<file path="config.mk">
export PLATFORM = asap7
export DESIGN_NAME = div_datapath
export DESIGN_NICKNAME = d
export VERILOG_FILES = /design/src/rtl/div_datapath.sv
export SDC_FILE = /design/constraint.sdc
export NUM_CORES = 1
export LEC_CHECK = 0
export BUFFER_PORTS_ARGS = -buffer_cell BUFx4_ASAP7_75t_R
export CAP_MARGIN = 20
export CORE_MARGIN = 1.5
export CORE_UTILIZATION = 60
export CORNER = TC
export CTS_CLUSTER_DIAMETER = 40
export DETAILED_ROUTE_END_ITERATION = 12
export PLACE_DENSITY = 0.86
export SKIP_LAST_GASP = 1
export SLEW_MARGIN = 20
export SYNTH_ARGS = -nofsm -noshare
export SYNTH_HDL_FRONTEND = slang
export SYNTH_SLANG_ARGS = --single-unit
</file>
<file path="constraint.sdc">
# times in ps, capacitances in fF
create_clock -name clk -period 750 [get_ports clk]
set_input_delay 112.5 -clock clk [delete_from_list [all_inputs] [get_ports clk]]
set_output_delay 112.5 -clock clk [all_outputs]
set_load 1 [all_outputs]
</file>
<file path="src/rtl/div_datapath.sv">
`default_nettype none
// ============================================================================
// Module      : div_datapath
// Description : Repeated-subtraction divider datapath. Holds the working
//               remainder (r1), divisor (r2), remainder result (r3), step
//               counter (r4) and quotient result (r5). An external controller
//               sequences load / step / capture through reset_regs, sel_r1,
//               sel_r5 and en, and watches cmp_res / nor_res to decide when
//               to stop stepping.
// Revision    : 1.0 - initial release
// ----------------------------------------------------------------------------
// Ports
//   clk          in   1      clock, all state updates on rising edge
//   rst_n        in   1      synchronous active-low reset
//   a_in         in   WIDTH  dividend, sampled on load
//   b_in         in   WIDTH  divisor, sampled on load
//   reset_regs   in   1      0 = load operands, 1 = hold/compute
//   sel_r1       in   1      1 = r1 <= r1 - r2 on a step, 0 = hold r1
//   sel_r5       in   1      1 = capture quotient/remainder
//   en           in   1      step enable for r1/r4/r5 updates
//   cmp_res      out  1      r1 < r2 (unsigned), combinational
//   nor_res      out  1      divisor is zero, combinational
//   quotient     out  WIDTH  registered quotient result (r5)
//   remainder    out  WIDTH  registered remainder result (r3)
//   result_valid out  1      one-cycle pulse after each capture
//   div_zero     out  1      sticky divide-by-zero flag
// ============================================================================
module div_datapath #(
  parameter int WIDTH = 8
) (
  input  logic             clk,
  input  logic             rst_n,
  input  logic [WIDTH-1:0] a_in,
  input  logic [WIDTH-1:0] b_in,
  input  logic             reset_regs,
  input  logic             sel_r1,
  input  logic             sel_r5,
  input  logic             en,
  output logic             cmp_res,
  output logic             nor_res,
  output logic [WIDTH-1:0] quotient,
  output logic [WIDTH-1:0] remainder,
  output logic             result_valid,
  output logic             div_zero
);

  localparam logic [WIDTH-1:0] ONE      = WIDTH'(1);
  localparam logic [WIDTH-1:0] ALL_ONES = {WIDTH{1'b1}};

  // Architectural registers
  logic [WIDTH-1:0] r1;   // working remainder
  logic [WIDTH-1:0] r2;   // divisor
  logic [WIDTH-1:0] r3;   // remainder result
  logic [WIDTH-1:0] r4;   // step counter
  logic [WIDTH-1:0] r5;   // quotient result
  logic             valid_q;
  logic             div_zero_q;

  // Next-state values
  logic [WIDTH-1:0] r1_next;
  logic [WIDTH-1:0] r2_next;
  logic [WIDTH-1:0] r3_next;
  logic [WIDTH-1:0] r4_next;
  logic [WIDTH-1:0] r5_next;
  logic             valid_next;
  logic             div_zero_next;

  // Decoded operations
  logic             do_load;
  logic             do_capture;
  logic             do_step;

  // Datapath helpers
  logic [WIDTH-1:0] r1_minus_r2;
  logic [WIDTH-1:0] r4_inc_sat;

  // --------------------------------------------------------------------------
  // Status flags: purely combinational from the current r1/r2 so the
  // controller sees them in the same cycle the registers change.
  // --------------------------------------------------------------------------
  assign cmp_res = (r1 < r2);
  assign nor_res = ~|r2;

  // --------------------------------------------------------------------------
  // Operation decode. Load has priority over everything; capture has priority
  // over stepping when both selects are high.
  // --------------------------------------------------------------------------
  assign do_load    = ~reset_regs;
  assign do_capture = reset_regs & en & sel_r5;
  assign do_step    = reset_regs & en & ~sel_r5 & sel_r1;

  // Subtraction wraps modulo 2^WIDTH; the counter saturates instead of
  // wrapping so an over-stepped division never reports a small quotient.
  assign r1_minus_r2 = r1 - r2;
  assign r4_inc_sat  = (r4 == ALL_ONES) ? r4 : (r4 + ONE);

  always_comb begin
    r1_next       = r1;
    r2_next       = r2;
    r3_next       = r3;
    r4_next       = r4;
    r5_next       = r5;
    valid_next    = 1'b0;
    div_zero_next = div_zero_q;

    if (do_load) begin
      r1_next       = a_in;
      r2_next       = b_in;
      r4_next       = '0;
      div_zero_next = 1'b0;
    end else if (do_capture) begin
      r3_next    = r1;
      valid_next = 1'b1;
      if (nor_res) begin
        // Divide by zero: flag it and report an all-ones quotient.
        r5_next       = ALL_ONES;
        div_zero_next = 1'b1;
      end else begin
        r5_next = r4;
      end
    end else if (do_step) begin
      r1_next = r1_minus_r2;
      r4_next = r4_inc_sat;
    end
  end

  always_ff @(posedge clk) begin
    if (!rst_n) begin
      r1         <= '0;
      r2         <= '0;
      r3         <= '0;
      r4         <= '0;
      r5         <= '0;
      valid_q    <= 1'b0;
      div_zero_q <= 1'b0;
    end else begin
      r1         <= r1_next;
      r2         <= r2_next;
      r3         <= r3_next;
      r4         <= r4_next;
      r5         <= r5_next;
      valid_q    <= valid_next;
      div_zero_q <= div_zero_next;
    end
  end

  assign quotient     = r5;
  assign remainder    = r3;
  assign result_valid = valid_q;
  assign div_zero     = div_zero_q;

endmodule
`default_nettype wire

</file>
Word level (Yosys, flattened, before mapping):

Index checks and enable logic that the tools add are counted.

* flip-flop bits (word level): 42
* input bits: 22
* logic and storage cells: 33

* $add $sub $neg: 2
* magnitude comparators: 1
* eq/ne operators: 3
* muxes and demuxes: 5
* bitwise logic cells: 8
* reduce and logical (&&, ||, !) cells: 7

Operators with widths (number)
* $mux 8: 4
* $add 8x1->8 const B: 1
* $eq 8x8->1 const B: 1
* $lt 8x8->1: 1
* $reduce_and 2->1: 4
* $reduce_or 8->1: 1
* $sub 8x8->8: 1
* $and 1x1->1: 4
* $not 1->1: 4
* $reduce_and 3->1: 1
* $ne 2x1->1 const B: 1
* $ne 2x2->1 const B: 1
* $logic_not 1->1: 1
* $mux 1: 1

Longest topological paths before layout:

* depth in word-level cells: 6
* depth in mapped cells: 9
* mapped depth without buffers: 9

Worst setup path before layout:

No wires, ideal clock.

* path type: flip-flop to output port
* start point: reg r2[0]
* end point: out cmp_res
* arrival: 276.5 ps
* path slack: 361.0 ps
* cell stages (with the launch flop): 10
* path through: DFFHQNx1 -> INVx1 -> AND2x2 -> FAx1 -> MAJx2 -> MAJx2 -> MAJx2 -> AOI21x1 -> MAJx2 -> MAJx2

* cells in the longest elaborated chain, start to end: 1

RTL lines
* start, declared: line 52 `logic [WIDTH-1:0] r2;`
* start signal, assigned: line 138 `r2 <= r2_next;`
* $lt 8x8->1: line 81 `assign cmp_res = (r1 < r2);`
* end, declared: line 39 `output logic cmp_res,`

Every way passes these cells.

Final worst setup path:

Same ends and word-level chain as after synthesis.

==> reports/metrics.cfg <==
[worst_setup_path]
arrival_ps = 376
rr_endpoint = r4[4]
crit_path_end_kind = output port
reg2reg_depth = 6
rrSetupSlack_ps = 434
cpPeakStageDelay_ps = 64
startpoint_type = flip-flop
critPathMostFrequentCell = MAJx2
worst-path-buf-inv = 2
cp_top_family = adder cells
worstSetupPathType = reg -> out
worstPathRequired_ps = 638
worstReg2RegStart = r4[2]
slowest_stage = DFFHQNx1
worstPathCellList = INVx1 > AND2x2 > FAx1 > MAJx2 > MAJx2 > MAJx2 > AOI21x1 > MAJx2 > MAJx2 > BUFx4
critPathMaxFanout = 3

[synthesis]
yosysWarnings = 1
synth-seq-cells = 42
synth.distinct_cells = 36
async_flop_share_pct = 0
syn_area_sq_um = 31.3
synthTopCellsByCount = INVx1, DFFHQNx1, NAND2x1
synth_top_area_share_pct = 39.2
syn-num-nets = 268
synth.avg_cell_area_sq_um = 0.128
synthCells = 245
post-synth-top-count-cell = INVx1
synth_area_leaders = DFFHQNx1, INVx1, OA211x2
ys_seq_area_share_pct = 39.2
synth_ff_type = DFFHQNx1
yosysTopAreaCell = DFFHQNx1

[placement]
place.gp.congestion = 0.498
placed_cell_area_sq_um = 35.9
hpwl_um = 419
port_buffers = 41

[timing]
slew_violations = 0
finalHoldViolations = 0
max_slew_margin_pct = 54.2
rsz0062_at_grt = false
min_period_over_period_pct = 65.1
maxClockFrequency_ghz = 2.05
skew_ps = 5.23
timing.setup.tns_ps = 0
setup_viol = 0
worst_pin_slew_ps = 147
post-route-min-period_ps = 488

[grt]
grt_pass1_vias = 1986
grt_pass1_wl_um = 877
grt_max_degree = 38
grt_usage_pct = 6.65
gr-total-overflow = 0

[clocking]
clk_path_buf_depth = 2
hold_buffers = 0
clk_latency_ps = 55
cts.sink_count = 42
cts_setup_buffers = 0
ctsHtreeMaxLevel = 2
cts_tree = built
clockRootBuffer = BUFx2
cts_resized = 0
clk_pin_slew_worst_paths_ps = 39
numCtsBuffers = 5

[route]
wl_um = 540
drt-initial-drc-count = 73
wl_per_cell_um = 1.63
first_pass_iters = 4
drc = 0
viasPerCell = 6.63
num_vias = 2202
ant_nets = 0

[cells_and_area]
drive_above_1_share_pct = 42.1
antenna_cells = 0
area_delta_synth_final_pct = 17.9
final_util_pct = 73.2
final_nets = 302
fillers = 259
fin_area_sq_um = 36.9

[min_path]
hp-class = reg -> reg
hold_path_depth = 1
hold_path_end = r4[7]
hp-start = r4[7]

[pwr]
power.total_mw = 0.147
swShare_pct = 25.6
power_density_mw_per_mm2 = 3980
power_frac_clock_pct = 29.8
ir_drop_mv = 1.28
p_seq_share_pct = 49.4
p_sw_mw = 0.0376
intPower_mw = 0.109
p_comb_share_pct = 20.9
power.leakage_nw = 32.7

[floorplan]
die_h_um = 10.2
coreArea_sq_um = 50.4
io_pins = 42
die_area_sq_um = 104
initial_core_util_pct = 62.0
rows = 26
die_w_um = 10.2

[status]
outcome = finished clean

[flow_run]
maxCapViolations = 0

state kept, by name, indices dropped and copies added (netlist names):
register	cells
quotient	8
r1	8
r2	8
r4	8
remainder	8
div_zero	1
result_valid	1
worst max-delay path by stage:
stage,from,end,slack [ps],cells past startpoint
2_1_floorplan,r2[0],cmp_res,361,9
3_3_place_gp,r2[0],cmp_res,331,10
3_5_place_dp,r2[0],cmp_res,327,10
4_1_cts,r2[0],cmp_res,260,10
5_1_grt,r2[0],cmp_res,250,10
6_report,r2[0],cmp_res,262,10
area by class of cell:
type	instances	area, sq um	share of cell area [%]
multi-input combinational	141	15.9	43.0
timing repair buffer	41	4.18	11.3
clock inverter	1	0.0729	0.198
clock buffer	7	0.875	2.37
sequential	42	12.2	33.2
tap	52	1.52	4.11
inverter	48	2.11	5.73
power by group through the flow:
| stage | sequential, mW | combinational [mW] | clock [mW] |
|---|---|---|---|
| 2_1_floorplan | 0.0746 | 0.0243 | 0 |
| 3_3_place_gp | 0.0754 | 0.0305 | 0 |
| 3_5_place_dp | 0.0755 | 0.0306 | 0 |
| 4_1_cts | 0.0725 | 0.0308 | 0.0441 |
| 5_1_grt | 0.0727 | 0.0320 | 0.0456 |
| 6_report | 0.0725 | 0.0307 | 0.0437 |
layout by cell type (no fill, tap or decap), drive strengths merged, types with 3 or more instances in the layout:
cell type and count:
OR3 5, DFFHQN 42, AND4 8, AO221 9, NAND2 17, OR4 4, OAI21 3, OA21 7
AO32 4, INV 49, MAJ 6, AO21 7, NOR2 6, XNOR2 7, AND2 11, BUF 48
OR2 10, OA211 16, AND3 6
per-stage QoR:
step           hold WS (ps)  instances  worst slack, ps
2_1_floorplan          59.1        245              361
3_3_place_gp           61.8        324              331
5_1_grt                64.8        332              250
3_5_place_dp           63.5        324              327
6_report               62.8        332              262
4_1_cts                62.2        332              260
per-layer routing:
layer,up-vias,GRT usage [%],routed length (um)
M1,897,-,-
M2,1144,15.3,220
M3,136,12.4,244
M4,25,3.03,59
M5,0,1.77,16
M6,0,0,0
M7,-,0,0
logic make-up after synthesis:
kind of cell | Yosys count | share of synthesized area, %
AND/OR/NAND/NOR | 71 | 21.9
adder cells (fa/ha/maj) | 7 | 3.17
XOR/XNOR | 8 | 4.10
AO/OA/AOI/OAI | 55 | 21.6
flip-flops | 42 | 39.2
buffers and inverters | 62 | 10.1
(Power assumes the default switching activity.)
